File: src/rtl/arc_tg_vector_pkg.sv
// rtl/arc_tg_vector_pkg.sv - shared types, CORDIC gain and arctangent table for arc_tg_vector
package arc_tg_vector_pkg;

  typedef enum logic [1:0] {IDLE, PRE, ITER, DONE} arc_tg_state_t;

  // Fractional bits carried below the x/y integer range and below the output angle LSB
  localparam int GUARD_BITS = 10;

  // 1/K for the CORDIC gain, Q1.15
  localparam logic [15:0] CORDIC_INV_GAIN = 16'd19898;

  // atan(2^-i) as a binary angle with pi == 2^31
  localparam logic [31:0] ATAN_TABLE [32] = '{
    32'd536870912, 32'd316933406, 32'd167458907, 32'd85004756,
    32'd42667331,  32'd21354465,  32'd10679838,  32'd5340245,
    32'd2670163,   32'd1335087,   32'd667544,    32'd333772,
    32'd166886,    32'd83443,     32'd41722,     32'd20861,
    32'd10430,     32'd5215,      32'd2608,      32'd1304,
    32'd652,       32'd326,       32'd163,       32'd81,
    32'd41,        32'd20,        32'd10,        32'd5,
    32'd3,         32'd1,         32'd1,         32'd0
  };

  // atan(2^-i) rescaled to a w-bit binary angle (pi == 2^(w-1)), rounded
  function automatic logic [31:0] atan_angle(input logic [4:0] i, input int unsigned w);
    logic [32:0] r;
    if (w >= 32) return ATAN_TABLE[i];
    r = {1'b0, ATAN_TABLE[i]} + (33'd1 << (31 - w));
    return 32'(r >> (32 - w));
  endfunction

endpackage

File: src/rtl/arc_tg_vector_cordic_micro_rotation.sv
// rtl/arc_tg_vector_cordic_micro_rotation.sv - one combinational CORDIC vectoring micro-rotation
module arc_tg_vector_cordic_micro_rotation
  import arc_tg_vector_pkg::*;
#(
  parameter int XW = 28,
  parameter int ZW = 26,
  parameter int SW = 4
) (
  input  logic signed [XW-1:0] x_i,
  input  logic signed [XW-1:0] y_i,
  input  logic        [ZW-1:0] z_i,
  input  logic        [SW-1:0] shift_i,
  output logic signed [XW-1:0] x_o,
  output logic signed [XW-1:0] y_o,
  output logic        [ZW-1:0] z_o
);

  logic signed [XW-1:0] x_sh;
  logic signed [XW-1:0] y_sh;
  logic        [ZW-1:0] atan_z;

  assign x_sh   = x_i >>> shift_i;
  assign y_sh   = y_i >>> shift_i;
  assign atan_z = ZW'(atan_angle(5'(shift_i), ZW));

  // Rotate toward y == 0; z accumulates the angle rotated away
  always_comb begin
    if (y_i[XW-1]) begin
      x_o = x_i - y_sh;
      y_o = y_i + x_sh;
      z_o = z_i - atan_z;
    end else begin
      x_o = x_i + y_sh;
      y_o = y_i - x_sh;
      z_o = z_i + atan_z;
    end
  end

endmodule

File: src/rtl/arc_tg_vector.sv
// rtl/arc_tg_vector.sv - iterative CORDIC atan2 engine with tagged valid/ready samples
// Optional out_mag port and gain-corrected magnitude under ARC_TG_MAGNITUDE_OUT_EN.
module arc_tg_vector
  import arc_tg_vector_pkg::*;
#(
  parameter int DATA_WIDTH = 16,
  parameter int ITERATIONS = 14,
  parameter int TAG_WIDTH  = 4
) (
  input  logic                         clk,
  input  logic                         reset_n,
  input  logic                         in_valid,
  output logic                         in_ready,
  input  logic signed [DATA_WIDTH-1:0] in_x,
  input  logic signed [DATA_WIDTH-1:0] in_y,
  input  logic        [TAG_WIDTH-1:0]  in_tag,
  output logic                         out_valid,
  input  logic                         out_ready,
  output logic signed [DATA_WIDTH-1:0] out_angle,
  output logic        [TAG_WIDTH-1:0]  out_tag
`ifdef ARC_TG_MAGNITUDE_OUT_EN
  ,
  output logic        [DATA_WIDTH-1:0] out_mag
`endif
);

  localparam int XW = DATA_WIDTH + 2 + GUARD_BITS;
  localparam int ZW = DATA_WIDTH + GUARD_BITS;
  localparam int CW = $clog2(DATA_WIDTH);

  arc_tg_state_t              state_q, state_d;
  logic signed [XW-1:0]       x_q, x_d, y_q, y_d, x_nx, y_nx;
  logic        [ZW-1:0]       z_q, z_d, z_nx;
  logic        [CW-1:0]       iter_q, iter_d;
  logic        [TAG_WIDTH-1:0] tag_q, tag_d, otag_q, otag_d;
  logic        [DATA_WIDTH-1:0] angle_q, angle_d, angle_rnd;
  logic                       zero_q, zero_d;
  logic                       run_q;
  logic                       last_iter;

  arc_tg_vector_cordic_micro_rotation #(.XW(XW), .ZW(ZW), .SW(CW)) u_rot (
    .x_i     (x_q),
    .y_i     (y_q),
    .z_i     (z_q),
    .shift_i (iter_q),
    .x_o     (x_nx),
    .y_o     (y_nx),
    .z_o     (z_nx)
  );

  assign last_iter = (state_q == ITER) && (iter_q == CW'(ITERATIONS - 1));
  assign angle_rnd = DATA_WIDTH'((z_nx + ZW'(1 << (GUARD_BITS - 1))) >> GUARD_BITS);
  assign in_ready  = run_q && (state_q == IDLE);
  assign out_valid = (state_q == DONE);
  assign out_angle = angle_q;
  assign out_tag   = otag_q;

  always_comb begin
    state_d = state_q;
    x_d     = x_q;
    y_d     = y_q;
    z_d     = z_q;
    iter_d  = iter_q;
    tag_d   = tag_q;
    zero_d  = zero_q;
    angle_d = angle_q;
    otag_d  = otag_q;
    unique case (state_q)
      IDLE: begin
        if (in_valid && in_ready) begin
          x_d     = XW'(in_x) <<< GUARD_BITS;
          y_d     = XW'(in_y) <<< GUARD_BITS;
          tag_d   = in_tag;
          state_d = PRE;
        end
      end
      PRE: begin
        // Fold the left half-plane onto the right by a pi rotation
        zero_d = (x_q == '0) && (y_q == '0);
        iter_d = '0;
        if (x_q[XW-1]) begin
          x_d = -x_q;
          y_d = -y_q;
          z_d = {1'b1, {(ZW-1){1'b0}}};
        end else begin
          z_d = '0;
        end
        state_d = ITER;
      end
      ITER: begin
        x_d    = x_nx;
        y_d    = y_nx;
        z_d    = z_nx;
        iter_d = iter_q + 1'b1;
        if (last_iter) begin
          angle_d = zero_q ? '0 : angle_rnd;
          otag_d  = tag_q;
          state_d = DONE;
        end
      end
      DONE: begin
        if (out_ready) state_d = IDLE;
      end
      default: state_d = IDLE;
    endcase
  end

  always_ff @(posedge clk) begin
    if (!reset_n) begin
      state_q <= IDLE;
      x_q     <= '0;
      y_q     <= '0;
      z_q     <= '0;
      iter_q  <= '0;
      tag_q   <= '0;
      zero_q  <= 1'b0;
      angle_q <= '0;
      otag_q  <= '0;
      run_q   <= 1'b0;
    end else begin
      state_q <= state_d;
      x_q     <= x_d;
      y_q     <= y_d;
      z_q     <= z_d;
      iter_q  <= iter_d;
      tag_q   <= tag_d;
      zero_q  <= zero_d;
      angle_q <= angle_d;
      otag_q  <= otag_d;
      run_q   <= 1'b1;
    end
  end

`ifdef ARC_TG_MAGNITUDE_OUT_EN
  localparam int PW = XW + 17;

  logic signed [PW-1:0]         mag_prod, mag_rnd;
  logic        [DATA_WIDTH-1:0] mag_sat, mag_q;

  assign mag_prod = PW'(x_nx) * PW'($signed({1'b0, CORDIC_INV_GAIN}));
  assign mag_rnd  = (mag_prod + (PW'(1) << (14 + GUARD_BITS))) >>> (15 + GUARD_BITS);

  always_comb begin
    if (mag_rnd[PW-1])                    mag_sat = '0;
    else if (|mag_rnd[PW-2:DATA_WIDTH])   mag_sat = '1;
    else                                  mag_sat = mag_rnd[DATA_WIDTH-1:0];
  end

  always_ff @(posedge clk) begin
    if (!reset_n)       mag_q <= '0;
    else if (last_iter) mag_q <= zero_q ? '0 : mag_sat;
  end

  assign out_mag = mag_q;
`endif

endmodule

File: config.mk
export PLATFORM = asap7
export DESIGN_NAME = arc_tg_vector
export DESIGN_NICKNAME = d
export VERILOG_FILES = /design/src/rtl/arc_tg_vector_pkg.sv /design/src/rtl/arc_tg_vector_cordic_micro_rotation.sv /design/src/rtl/arc_tg_vector.sv
export SDC_FILE = /design/constraint.sdc
export NUM_CORES = 1
export LEC_CHECK = 0
export BUFFER_PORTS_ARGS = -buffer_cell BUFx2_ASAP7_75t_R
export CAP_MARGIN = 20
export CORE_MARGIN = 3
export CORE_UTILIZATION = 29
export CORNER = WC
export CTS_CLUSTER_SIZE = 28
export DETAILED_ROUTE_END_ITERATION = 10
export PLACE_DENSITY_LB_ADDON = 0.2
export SYNTH_ARGS = -nofsm -noshare
export SYNTH_HDL_FRONTEND = slang
export SYNTH_SLANG_ARGS = --single-unit
File: constraint.sdc
# times in ps, capacitances in fF
create_clock -name clk -period 2910 [get_ports clk]
set_input_delay 291 -clock clk [delete_from_list [all_inputs] [get_ports clk]]
set_output_delay 291 -clock clk [all_outputs]
set_load 3 [all_outputs]
# Word-level counts from Yosys, hierarchy flattened

Memories as Yosys holds them, arrays and structs flattened.
Index checks and enable logic that the tools add are counted.

Add/subtract/negate cells: 11
Order comparisons: 1
Equality and inequality tests: 8
Shift operators: 2
Muxes and demuxes: 20
Bitwise operators: 1
Reduce and logical (&&, ||, !) cells: 14

Operators with widths:

| operator                                        | count |
|---|---|
| 2-to-1 mux 28 bit                               | 6 |
| one-hot mux 28 bit (3 select lines)             | 2 |
| 2-to-1 mux 32 bit                               | 2 |
| adder 28 bit                                    | 2 |
| logical NOT 28 bit                              | 2 |
| negator 28 bit                                  | 2 |
| >>> shifter 28 x 4 -> 28 bit                    | 2 |
| subtractor 28 bit                               | 2 |
| 2-to-1 mux 26 bit                               | 2 |
| one-hot mux 26 bit (2 select lines)             | 1 |
| adder 32 x 6 -> 32 bit (second input constant)  | 1 |
| adder 26 x 10 -> 26 bit (second input constant) | 1 |
| adder 26 bit                                    | 1 |
| subtractor 26 bit                               | 1 |
| 2-to-1 mux 16 bit                               | 1 |
| one-hot mux 2 bit (4 select lines)              | 1 |
| one-hot mux 4 bit (2 select lines)              | 1 |
| >= comparator 6 bit (second input constant)     | 1 |
| 2-to-1 mux 2 bit                                | 3 |
| inverter 4 -> 6 bit                             | 1 |
| AND reduction 2 bit                             | 3 |
| AND reduction 3 bit                             | 2 |
| adder 4 x 1 -> 4 bit (second input constant)    | 1 |
| equality test 2 bit (second input constant)     | 2 |
| 9 further kinds                                 | 14 |

Bits in registers: 114
Memory bits (read-only): 1024
Input bits: 40
Output and inout bits: 22
Logic and storage cells: 69
Memories kept: 1

Memory list:

| memory           | words | bits a word | read ports | clocked after memory_dff | write ports | RTL line                | RTL |
|---|---|---|---|---|---|---|---|
| (name not given) | 32    | 32          | 1          | 0                        | 0           | arc_tg_vector_pkg.sv:28 | `r = {1'b0, ATAN_TABLE[i]} + (33'd1 << (31 - w));` |

# Depth between registers and ports, before layout

Gate-level depths: netlist (run 1).

Word-level depth: 9
Gate-level depth with buffers: 25
Mapped depth without buffers: 20

# Hierarchy

A second synthesis (run 1) with hierarchy kept.

Cells, all modules: 2563
Area total of the unflattened synthesis: 293.539 um^2

Modules (own cells, without submodules):

| module                              | times used | cells an instance | area an instance (um^2) | sequential area each (um^2) |
|---|---|---|---|---|
| arc_tg_vector_cordic_micro_rotation | 1          | 1588              | 179.538                 | 0.000 |
| arc_tg_vector                       | 1          | 975               | 114.001                 | 33.242 |

# Worst setup path before layout (run 1)

Ideal clock, no wire load.

Kind: reg-to-reg
From: register y_q[27]
To: register x_q[25]
Setup time: 8.5 ps
Arrival: 1292.8 ps
Setup slack: 1608.7 ps
Cell stages (with the launch flop): 26
Buffers on the path: 10
Clock period less this slack: 1301.3 ps
Cell sequence: DFFHQNx1 > BUFx2 > BUFx2 > BUFx2 > BUFx2 > BUFx2 > BUFx2 > BUFx2 > BUFx2 > BUFx2 > AND2x2 > XNOR2x2 > FAx1 > FAx1 > AND2x2 > OA221x2 > OA31x2 > AO21x1 > OR4x1 > OA21x2 > OA211x2 > OA21x2 > AND4x1 > OR4x1 > OA211x2 > BUFx2

Cells in the longest elaborated chain, start to end: 4
Elaborated cells between the ends (all ways): 5
Classes of those cells: add/sub: 2; shift: 1; mux: 2

Ends and longest elaborated chain:

| what                                              | RTL line                                                                             | RTL |
|---|---|---|
| start, declared                                   | arc_tg_vector.sv:32                                                                  | `logic signed [XW-1:0] x_q, x_d, y_q, y_d, x_nx, y_nx;` |
| start signal, assigned                            | arc_tg_vector.sv:123                                                                 | `y_q <= y_d;` |
| >>> shifter 28 x 4 -> 28 bit                      | arc_tg_vector_cordic_micro_rotation.sv:23                                            | `assign y_sh = y_i >>> shift_i;` |
| adder 28 bit or subtractor 28 bit (tied branches) | arc_tg_vector_cordic_micro_rotation.sv:33, arc_tg_vector_cordic_micro_rotation.sv:29 |  |
| 2-to-1 mux 28 bit *                               | arc_tg_vector_cordic_micro_rotation.sv:28                                            | `if (y_i[XW-1]) begin` |
| one-hot mux 28 bit (3 select lines) *             | arc_tg_vector.sv:68                                                                  | `unique case (state_q)` |
| end signal, assigned                              | arc_tg_vector.sv:111                                                                 | `x_q <= '0;` |
| end signal, assigned                              | arc_tg_vector.sv:122                                                                 | `x_q <= x_d;` |
| end, declared                                     | arc_tg_vector.sv:32                                                                  |  |

Every way passes the cells marked *; elsewhere a longest branch is shown, timed or not.
A chain may end at the register's enable or synchronous reset.

# Worst setup path after layout (run 1)

From: register iter_q[3]
To: register angle_q[15] (netlist: out_angle[15])

Cells in the longest elaborated chain, start to end: 9
Elaborated cells between the ends (all ways): 13
Classes of those cells: add/sub: 4; eq/ne: 1; mux: 4; bitwise: 1; reduce/logical: 2; memory: 1

Ends and longest elaborated chain:

| what                                                  | RTL line                                                                             | RTL |
|---|---|---|
| start, declared                                       | arc_tg_vector.sv:34                                                                  | `logic [CW-1:0] iter_q, iter_d;` |
| start signal, assigned                                | arc_tg_vector.sv:125                                                                 | `iter_q <= iter_d;` |
| inverter 4 -> 6 bit (not written as such)             | arc_tg_vector_pkg.sv:28                                                              |  |
| memory (32 x 32 bit)                                  | -                                                                                    |  |
| 2-to-1 mux 32 bit (not written as such) (2 in series) | arc_tg_vector_pkg.sv:28                                                              |  |
| adder 32 x 6 -> 32 bit                                | arc_tg_vector_pkg.sv:28                                                              |  |
| adder 26 bit or subtractor 26 bit (tied branches)     | arc_tg_vector_cordic_micro_rotation.sv:35, arc_tg_vector_cordic_micro_rotation.sv:31 |  |
| 2-to-1 mux 26 bit                                     | arc_tg_vector_cordic_micro_rotation.sv:28                                            |  |
| adder 26 x 10 -> 26 bit                               | arc_tg_vector.sv:52                                                                  | `assign angle_rnd = DATA_WIDTH'((z_nx + ZW'(1 << (GUARD_BITS - 1))) >> GUARD_BITS);` |
| 2-to-1 mux 16 bit                                     | arc_tg_vector.sv:96                                                                  | `angle_d = zero_q ? '0 : angle_rnd;` |
| end signal, assigned                                  | arc_tg_vector.sv:128                                                                 | `angle_q <= angle_d;` |
| end, declared                                         | arc_tg_vector.sv:36                                                                  | `logic [DATA_WIDTH-1:0] angle_q, angle_d, angle_rnd;` |

Several ways; a longest one is shown, not always the timed one. The select of a mux whose other input is x is not followed.

==> results of run 1 <==
[worst min path at each step]
| stage | slack, ps | endpoint |
|---|---|---|
| final | 100 | state_q[1] |
| after global routing | 105 | out_angle[11] |
| after CTS | 101 | out_angle[11] |
| after detailed placement | 101 | out_angle[11] |
| after global placement | 100 | out_angle[12] |
| after floorplan | 100 | out_angle[2] |
[power groups by stage]
stage	Clock [W]	Sequential, W	Combinational, W
4_1_cts	0.0000709	0.0000466	0.000202
2_1_floorplan	0	0.0000447	0.000186
6_report	0.0000701	0.0000466	0.000203
3_5_place_dp	0	0.0000476	0.000202
3_3_place_gp	0	0.0000476	0.000201
5_1_grt	0.0000727	0.0000468	0.000211
[through the flow]
stage	utilization [%]	total power [W]
3_3_place_gp	29.1	0.000249
5_1_grt	30.1	0.000330
4_1_cts	30.1	0.000320
2_1_floorplan	-	0.000231
3_5_place_dp	29.1	0.000249
6_report	30.1	0.000319
[layout by cell type, fill, tap and decap left out, drive strengths merged, types with 5 or more instances in the layout]
cell type,instances
AO31,5
OR5,14
OR4,42
XOR2,55
AO21,189
NAND3,6
MAJ,43
INV,130
OAI22,33
AO221,50
DFFHQN,114
BUF,115
OA21,177
OA222,6
AND4,17
OR2,109
XNOR2,193
OA22,6
AO211,6
NAND2,155
AO32,31
AO22,19
OA211,180
OAI21,33
AOI21,21
AOI211,6
OR3,122
OA31,21
AND3,98
NOR2,71
AND2,160
[worst min-delay path, delay by kind of cell (launching register included)]
family,cells,cell delay [ps]
flops,1,85
simple gates,2,48
[layout make-up]
type / instances / area, um2 / share of cell area [%]
clock inverters: 5 / 0.481 / 0.176
well taps: 278 / 8.11 / 2.96
inverters: 125 / 5.60 / 2.05
repair buffers: 88 / 6.81 / 2.49
clock buffers: 27 / 8.16 / 2.99
flip-flops and latches: 114 / 33.4 / 12.2
multi-input cells: 1889 / 211 / 77.1
[sequential cells by signal (all words and copies together), names as in the netlist]
signal     flops
x_q           28
y_q           28
z_q           26
out_angle     16
iter_q         4
out_tag        4
tag_q          4
state_q        2
run_q          1
zero_q         1
[routing by layer]
metal  track usage [%]  share of wire, %
M2                16.6                41
M3                14.5                49
M4                1.56               7.8
M5                1.48               2.5
M6                   0              0.15
M7                   0                 0
[cells by family (layout without fill, tap and decap cells)]
logic type,after synthesis,in the layout,synth area share (%)
and+or+nand+nor,799,799,26.8
AOI/OAI and AO/OA,795,795,34.5
buffers and inverters,357,245,8.92
xor gates and xnor gates,248,248,14.9
DFF,114,114,12.4
adders and majority gates,47,47,2.41
==> summary.md, run 1 <==
| Metric | Value |
|---|---|
| Largest area contributor in the netlist | `DFFHQNx1` |
| Max VDD drop | `0.484 mV` |
| Final Worst Setup Slack | `1507 ps` |
| Worst-skew pair later-pin latency | `130 ps` |
| Internal power | `0.000199 W` |
| Share of layout cells above drive strength 1 | `48.5%` |
| Pleak | `3770 nW` |
| Top cell family by delay on the critical path | `simple AND/OR/NAND/NOR gates` |
| Clock-pin slew on the worst setup and hold paths | `23 ps` |
| Num CTS Buffers | `17` |
| Clock Path Buffers | `2` |
| Setup crit end kind | `register` |
| R2R setup slack | `1507 ps` |
| Post-Syn Nets | `2404` |
| Fill cells | `4226` |
| Comb power frac | `63.4%` |
| Status | `finished, final reports clean` |
| Initial detailed-routing violation count | `728` |
| Placed inst area | `265 um2` |
| Req. time, crit path | `3021 ps` |
| Critical path class | `register to register` |
| Total die area | `1330 um2` |
| M4 wire len | `631 um` |
| Core Area | `910 um2` |
| # IOs | `62` |
| Design Area, Final | `273 um2` |
| Post-synth top area share | `12.4%` |
| Vias | `22100` |
| NumNets Final | `2279` |
| Sw Ratio | `36.6%` |
| Number of global-route vias before repair | `19000` |
| Fmax | `0.713 GHz` |
| PortBufs | `61` |
| Final WL | `8110 um` |
| Clk network pwr share | `22.0%` |
| Arrival time worst endpoint | `1514 ps` |
| M3 wire len | `3970 um` |
| Max-cap viol count | `0` |
| First drt pass iteration count | `6` |
| Final ANT Viol Nets | `0` |
| Synth top cells by count | `BUFx2, AO21x1, XNOR2x2` |
| Sum Neg Setup Slack | `0 ps` |
| Syn_area_per_cell | `0.114 um2` |
| Hold Path Cell Cnt | `2` |
| Hold path start | `state_q[0]` |
| Prevailing post-synth register cell | `DFFHQNx1` |
| Final hold viol count | `0` |
| Non-Filler Instances | `2526` |
| CTS HTree Levels | `4` |
| Initial Utilization | `29.5%` |
| Fin crit period | `1403 ps` |
| Critical Path Start | `iter_q[3]` |
| Post-Place Setup Slack | `1535 ps` |
| Critical path, cell by cell | `BUFx5 -> NAND2x1 -> AOI211x1 -> AND2x2 -> INVx1 -> FAx1 -> INVx1 -> AND3x1 -> AOI221x1 -> OR3x1 -> AO21x1 -> OA21x2 -> XOR2x2 -> OR5x1 -> OR2x2 -> OR4x1 -> OR5x1 -> NOR2x1 -> XOR2x2 -> AO32x1` |
| Worst hold path class | `register to register` |
| Hold slack final | `99.8 ps` |
| Seq/Total Area, Yosys | `12.4%` |
| Root buf cell | `BUFx8` |
| R2r startpoint | `iter_q[3]` |
| Unique masters post-synth | `46` |
| WL per Instance | `3.21 um` |
| Pwr dens | `1170 nW/um2` |
| Global-route wire length before repair | `11700 um` |
| CP peak stage delay | `192 ps` |
| CTS resizes | `0` |
| Area grow syn2layout | `2.01%` |
| Final setup fails | `0` |
| Crit. path cell count | `20` |
| Placed Cells | `2494` |
| R2R Path End | `out_angle[15]` |
| HPWL Detailed | `5970 um` |
| Most frequent cell after synthesis | `BUFx2` |
| Hold_buf cts | `0` |
| Cells after synthesis | `2360` |
| Diodes inserted | `0` |
| CP endpoint | `out_angle[15]` |
| Final Max Tran Viols | `0` |
| Area contributors post-synth | `DFFHQNx1, XNOR2x2, OA211x2` |
| Wire length on M2 | `3290 um` |
| Vias per cell | `8.74` |
| Sw Pwr | `0.000117 W` |
| Largest net degree at the start of global routing | `61` |
| Fin crit share | `48.2%` |
| RSZ-0062 raised after global routing | `false` |
| Max FO, Critical Path | `56` |
| Syn. warnings | `1` |
| CTS sink cnt | `114` |
| Slew margin rel. | `18.4%` |
| CTS tree | `built` |
| All-Layer GR Usage | `7.09%` |
| Post-synth ARST share | `0%` |
| Postcts setup bufs | `0` |
| Reg2reg path depth | `20` |
| Layout Skew | `17.7 ps` |
| Sequential share of power | `14.6%` |
| Worst slew pin tran | `261 ps` |
| Worst Setup Start Kind | `register` |
| DR DRC count | `0` |
| # rows | `111` |
| Die W | `36.4 um` |
| Chip Height | `36.4 um` |
| Total gr overflow | `0` |
| Register bit count reported by yosys | `114` |
| Slowest CP cell | `DFFHQNx3` |
| Post-synth design cell area | `268 um2` |
| Worst Path Buf+Inv | `3` |
| Placer congestion estimate | `0.590` |
Power figures use the tool's default switching activity.
==> inputs of run 2 (changes only) <==
Clock period 2910 ps to 1140 ps, I/O delays scaled along.
==> summary.md, run 2 (synthesis results as in run 1) <==
| Metric | Value |
|---|---|
| Final hold viol count | `0 (unchanged)` |
| CP peak stage delay | `112 ps (-79 ps)` |
| Global-route wire length before repair | `12000 um (+2.9%)` |
| Worst-skew pair later-pin latency | `125 ps (-5 ps)` |
| Num CTS Buffers | `17 (unchanged)` |
| Arrival time worst endpoint | `1243 ps (-271 ps)` |
| Status | `finished with violations` |
| Sequential share of power | `13.9% (-0.7 points)` |
| Final WL | `8460 um (+4.4%)` |
| All-Layer GR Usage | `7.26% (+0.17 points)` |
| Worst hold path class | `primary input to register` |
| Leading cell type in the layout, fill and taps excluded | `BUFx2` |
| Vias | `23100 (+4.6%)` |
| Slew margin rel. | `22.0% (+3.6 points)` |
| Sw Pwr | `0.000311 W (+170%)` |
| # IOs | `62 (unchanged)` |
| Max VDD drop | `1.30 mV (+170%)` |
| Chip Height | `36.4 um (unchanged)` |
| Slowest CP cell | `DFFHQNx3` |
| Failing checks | `negative setup slack` |
| Max-cap viol count | `0 (unchanged)` |
| Setup crit end kind | `register` |
| WL per Instance | `3.08 um (-3.9%)` |
| Number of global-route vias before repair | `20000 (+5.2%)` |
| Initial detailed-routing violation count | `643 (-12%)` |
| Largest net degree at the start of global routing | `61 (unchanged)` |
| Clock-pin slew on the worst setup and hold paths | `21 ps (-2 ps)` |
| Hold slack final | `39.4 ps (-60.4 ps)` |
| Overall power | `0.000819 W (+160%)` |
| Worst Setup Start Kind | `register` |
| Layout Utilization | `32.3% (+2.3 points)` |
| Fmax | `0.875 GHz (+23%)` |
| Final setup fails | `1 (+1)` |
| Root buf cell | `BUFx8` |
| Fin crit period | `1143 ps (-260 ps)` |
| Total gr overflow | `0 (unchanged)` |
| # rows | `111 (unchanged)` |
| Hold_buf cts | `0 (unchanged)` |
| Clock Path Buffers | `2 (unchanged)` |
| Req. time, crit path | `1241 ps (-1781 ps)` |
| CTS tree | `built` |
| Biggest regs | `x_q (28), y_q (28), z_q (26)` |
| Internal power | `0.000504 W (+150%)` |
| Share of layout cells above drive strength 1 | `53.3% (+4.8 points)` |
| First drt pass iteration count | `4 (-2)` |
| RSZ-0062 raised after global routing | `true` |
| Pleak | `4240 nW (+12%)` |
| Final Worst Setup Slack | `-2.54 ps (-1510 ps)` |
| Initial Utilization | `29.5% (unchanged)` |
| Layout Skew | `12.6 ps (-5.02 ps)` |
| Critical path, cell by cell | `BUFx6f -> BUFx12f -> BUFx6f -> NAND2x1 -> AO21x1 -> NAND2x1 -> OA211x2 -> AO21x1 -> OR4x1 -> OR4x1 -> BUFx3 -> OA31x2 -> XNOR2x2 -> XNOR2x2 -> OR2x2 -> OR2x2 -> OR2x2 -> OR4x1 -> OA211x2 -> XNOR2x2 -> AO21x1` |
| Die W | `36.4 um (unchanged)` |
| Pwr dens | `2790 nW/um2 (+140%)` |
| HPWL Detailed | `6410 um (+7.4%)` |
| Final ANT Viol Nets | `0 (unchanged)` |
| Fin crit share | `100% (+52 points)` |
| Clk network pwr share | `19.7% (-2.3 points)` |
| Core Area | `910 um2 (unchanged)` |
| Most frequent cells in the layout | `BUFx2, AO21x1, XNOR2x2, OA211x2, OA21x2` |
| Max FO, Critical Path | `26 (-54%)` |
| CTS HTree Levels | `4 (unchanged)` |
| Vias per cell | `8.41 (-3.8%)` |
| Sw Ratio | `38.0% (+1.4 points)` |
| Worst slew pin tran | `250 ps (-11.6 ps)` |
| CTS sink cnt | `114 (unchanged)` |
| Total die area | `1330 um2 (unchanged)` |
| DR DRC count | `0 (unchanged)` |
| Diodes inserted | `0 (unchanged)` |
| Critical path class | `register to register` |
| Placer congestion estimate | `0.576 (-2.4%)` |
| Area grow syn2layout | `9.70%` |
| PortBufs | `61 (unchanged)` |
| NumNets Final | `2498 (+9.6%)` |
| Comb power frac | `66.4% (+3.0 points)` |
| Final Max Tran Viols | `0 (unchanged)` |
run 2: layer usage:
| layer | global-route usage [%] | wire, um | part of all wire [%] | vias up |
|---|---|---|---|---|
| M7 | 0 | 5 | 0.059 | - |
| M6 | 0 | 0 | 0 | 2 |
| M5 | 1.53 | 188 | 2.2 | 2 |
| M4 | 1.72 | 626 | 7.4 | 114 |
| M3 | 15.1 | 4200 | 50 | 1192 |
| M2 | 16.6 | 3440 | 41 | 13200 |
| M1 | - | - | - | 8618 |
run 2: timing repair:
| item | in CTS | in global routing |
|---|---|---|
| endpoints found under the setup margin | 0 | 21 |
| setup buffers | 0 | 26 |
| gates resized for setup | 0 | 53 |
run 2: final cells by class:
| cell class | count | area, um2 |
|---|---|---|
| repair inverters | 1 | 0.0875 |
| clock buffers | 19 | 6.18 |
| clock inverters | 13 | 3.16 |
| multi-input cells | 1889 | 211 |
| fillers | 4405 | 615 |
| inverters | 125 | 5.64 |
| flip-flops and latches | 114 | 33.4 |
| repair buffers | 306 | 26.3 |
| well taps | 278 | 8.11 |
run 2: power groups by stage:
stage	logic [W]	registers [W]	clock network, W
after global routing	0.000566	0.000114	0.000169
after CTS	0.000537	0.000114	0.000165
after floorplan	0.000470	0.000114	0
after detailed placement	0.000535	0.000117	0
after global placement	0.000534	0.000117	0
final	0.000544	0.000114	0.000161
run 2: per-stage QoR:
step	instance area [um2]	cells	setup slack, ps	TNS (ps)
floorplan	269	2360	1.86	0
CTS	289	2711	4.68	0
global route	294	2745	-2.45	-7.78
global placement	279	2679	1.18	0
detailed placement	279	2679	1.11	0
finish	294	2745	-2.54	-2.54
run 2: worst paths after layout:
kind	depth (start not counted)	slack [ps]	end	from
hold reg to reg	2	101	out_angle[11]	out_angle[11]
setup / recovery	21	-3	x_q[27]	iter_q[1]
setup reg to reg	21	-3	x_q[27]	iter_q[1]
hold / removal	3	39	state_q[1]	out_ready
run 2: critical path, delay by kind of cell (launching register included):
kind            cells  cell delay, ps
simple gates        8             386
xor+xnor            3             167
buf+inv             4             163
flops               1             112
compound gates      6             278
==> inputs of run 3 (changes only) <==
Settings changed: CTS_BUF_LIST from default to BUFx16f_ASAP7_75t_R.
==> summary.md, run 3 (synthesis results as in run 1) <==
| Metric | Value |
|---|---|
| HPWL Detailed | `6410 um (unchanged)` |
| Worst Setup Start Kind | `register` |
| Final Max Tran Viols | `0 (unchanged)` |
| Clock Path Buffers | `2 (unchanged)` |
| Critical path, cell by cell | `BUFx6f -> BUFx12f -> BUFx6f -> NAND2x1 -> AO21x2 -> NAND2x1 -> OA211x2 -> AO21x1 -> OR4x1 -> OR4x1 -> BUFx2 -> OA31x2 -> XNOR2x2 -> XNOR2x2 -> OR2x2 -> OR2x2 -> OR2x2 -> OR4x1 -> OA211x2 -> XNOR2x2 -> AO21x1` |
| NumNets Final | `2495 (-0.12%)` |
| Final setup fails | `0 (-1)` |
| Final hold viol count | `0 (unchanged)` |
| Die W | `36.4 um (unchanged)` |
| CP peak stage delay | `112 ps (about the same)` |
| PortBufs | `61 (unchanged)` |
| Max VDD drop | `1.37 mV (+5.7%)` |
| Hold Path Cell Cnt | `3 (unchanged)` |
| Hold_buf cts | `0 (unchanged)` |
| Critical path class | `register to register` |
| M3 wire len | `4190 um (-0.26%)` |
| First drt pass iteration count | `4 (unchanged)` |
| CTS HTree Levels | `4 (unchanged)` |
| # IOs | `62 (unchanged)` |
| Initial detailed-routing violation count | `590 (-8.2%)` |
| # rows | `111 (unchanged)` |
| Hold slack final | `69.4 ps (+30.1 ps)` |
| Fill cells | `4409 (+0.091%)` |
| Biggest regs | `x_q (28), y_q (28), z_q (26)` |
| Fmax | `0.879 GHz (+0.40%)` |
| Final WL | `8450 um (-0.21%)` |
| Placer congestion estimate | `0.576 (unchanged)` |
| Leading cell type in the layout, fill and taps excluded | `BUFx2` |
| Pleak | `4230 nW (-0.24%)` |
| Setup crit end kind | `register` |
| Final ANT Viol Nets | `0 (unchanged)` |
| Sequential share of power | `14.0% (about the same)` |
| Total gr overflow | `0 (unchanged)` |
| Layout Skew | `14.7 ps (+2.02 ps)` |
| Overall power | `0.000815 W (-0.55%)` |
| Largest net degree at the start of global routing | `61 (unchanged)` |
| Most frequent cells in the layout | `BUFx2, AO21x1, XNOR2x2, OA211x2, OA21x2` |
| Chip Height | `36.4 um (unchanged)` |
| R2r startpoint | `iter_q[1]` |
| Worst slew pin tran | `252 ps (+1.94 ps)` |
| R2R setup slack | `2 ps (+5 ps)` |
| Reg2reg path depth | `21 (unchanged)` |
| Total die area | `1330 um2 (unchanged)` |
| Req. time, crit path | `1211 ps (-29 ps)` |
| All-Layer GR Usage | `7.27% (about the same)` |
| Post-Place Setup Slack | `1.11 ps (unchanged)` |
| CTS sink cnt | `114 (unchanged)` |
| Clk network pwr share | `19.4% (-0.3 points)` |
| Vias per cell | `8.40 (-0.11%)` |
| Core Area | `910 um2 (unchanged)` |
| Root buf cell | `BUFx16f` |
| Top sig layer | `M5` |
| Max FO, Critical Path | `26 (unchanged)` |
| Slowest CP cell | `DFFHQNx3` |
| Slew margin rel. | `21.4% (-0.61 points)` |
| Fin crit period | `1138 ps (-4.58 ps)` |
| Placed Cells | `2679 (unchanged)` |
| Arrival time worst endpoint | `1209 ps (-34 ps)` |
| Share of layout cells above drive strength 1 | `53.6% (+0.23 points)` |
| DR DRC count | `0 (unchanged)` |
| Hold path start | `out_ready` |
| Clock-pin slew on the worst setup and hold paths | `19 ps (about the same)` |
| Non-Filler Instances | `2742 (-0.11%)` |
| Num CTS Buffers | `17 (unchanged)` |
| Worst hold path class | `primary input to register` |
| Max-cap viol count | `0 (unchanged)` |
| CTS tree | `built` |
| Vias | `23000 (-0.22%)` |
| Comb power frac | `66.6% (+0.2 points)` |
| Fin crit share | `99.8% (-0.40 points)` |
| Sw Ratio | `38.1% (+0.16 points)` |
| RSZ-0062 raised after global routing | `true` |
| Sum Neg Setup Slack | `0 ps (+2.54 ps)` |
| Min-Delay Endpoint | `state_q[1]` |
| Wire length on M2 | `3430 um (-0.38%)` |
| Internal power | `0.000500 W (-0.81%)` |
| Diodes inserted | `0 (unchanged)` |
| Sw Pwr | `0.000311 W (-0.12%)` |
| R2R Path End | `x_q[27]` |
| Initial Utilization | `29.5% (unchanged)` |
| Number of global-route vias before repair | `20000 (+0.025%)` |
| Area grow syn2layout | `9.52%` |
| M4 wire len | `630 um (+0.64%)` |
| Global-route wire length before repair | `12000 um (about the same)` |
| Final Worst Setup Slack | `2.04 ps (+4.58 ps)` |
| Pwr dens | `2770 nW/um2 (-0.38%)` |
| WL per Instance | `3.08 um (-0.10%)` |
| Worst-skew pair later-pin latency | `96 ps (-28 ps)` |
| Status | `finished, final reports clean` |
## run 3: per-stage QoR
stage	util [%]	cell area, um2
2_1_floorplan	-	269
3_3_place_gp	30.7	279
3_5_place_dp	30.7	279
4_1_cts	31.7	289
5_1_grt	32.3	294
6_report	32.3	294
## run 3: how the worst max path moves through the flow
stage	from	cells after the start	endpoint
2_1_floorplan	y_q[27]	25	x_q[25]
3_3_place_gp	iter_q[0]	18	x_q[26]
3_5_place_dp	iter_q[0]	18	x_q[26]
4_1_cts	iter_q[1]	20	x_q[26]
5_1_grt	iter_q[1]	20	x_q[20]
6_report	iter_q[1]	21	x_q[27]
## run 3: area by class of cell
cell class                 instances  area (um2)  share of cell area (%)
clock buffer                      19        6.09                    2.08
clock inverter                    13        3.16                    1.08
inverter                         125        5.66                    1.93
multi-input combinational       1889         211                    72.0
sequential                       114        33.4                    11.4
tap                              278        8.11                    2.76
timing repair buffer             303        25.8                    8.78
timing repair inverter             1      0.0875                  0.0298
## run 3: metal layers
layer	GRT usage, %	vias up
M5	1.60	0
M4	1.70	110
M1	-	8613
M3	15.1	1223
M7	0	-
M2	16.6	13100
M6	0	0
## run 3: worst max-delay path: cells and delay by family, from the launching register on
family / cells / cell delay (ps)
AOI/OAI and AO/OA: 6 / 272
xor gates and xnor gates: 3 / 167
buffers and inverters: 4 / 162
DFF: 1 / 112
and+or+nand+nor: 8 / 384
## run 3: what timing repair did
action,in CTS,in global routing
setup endpoints to repair,1,24
setup buffers,0,22
resized for setup,1,56
cloned,0,9
pin swaps,0,25
## run 3: power groups by stage
stage / sequential (W) / combinational (W) / clock [W]
6_report: 0.000114 / 0.000542 / 0.000158
5_1_grt: 0.000115 / 0.000565 / 0.000166
3_5_place_dp: 0.000117 / 0.000535 / 0
3_3_place_gp: 0.000117 / 0.000534 / 0
2_1_floorplan: 0.000114 / 0.000470 / 0
4_1_cts: 0.000114 / 0.000537 / 0.000162
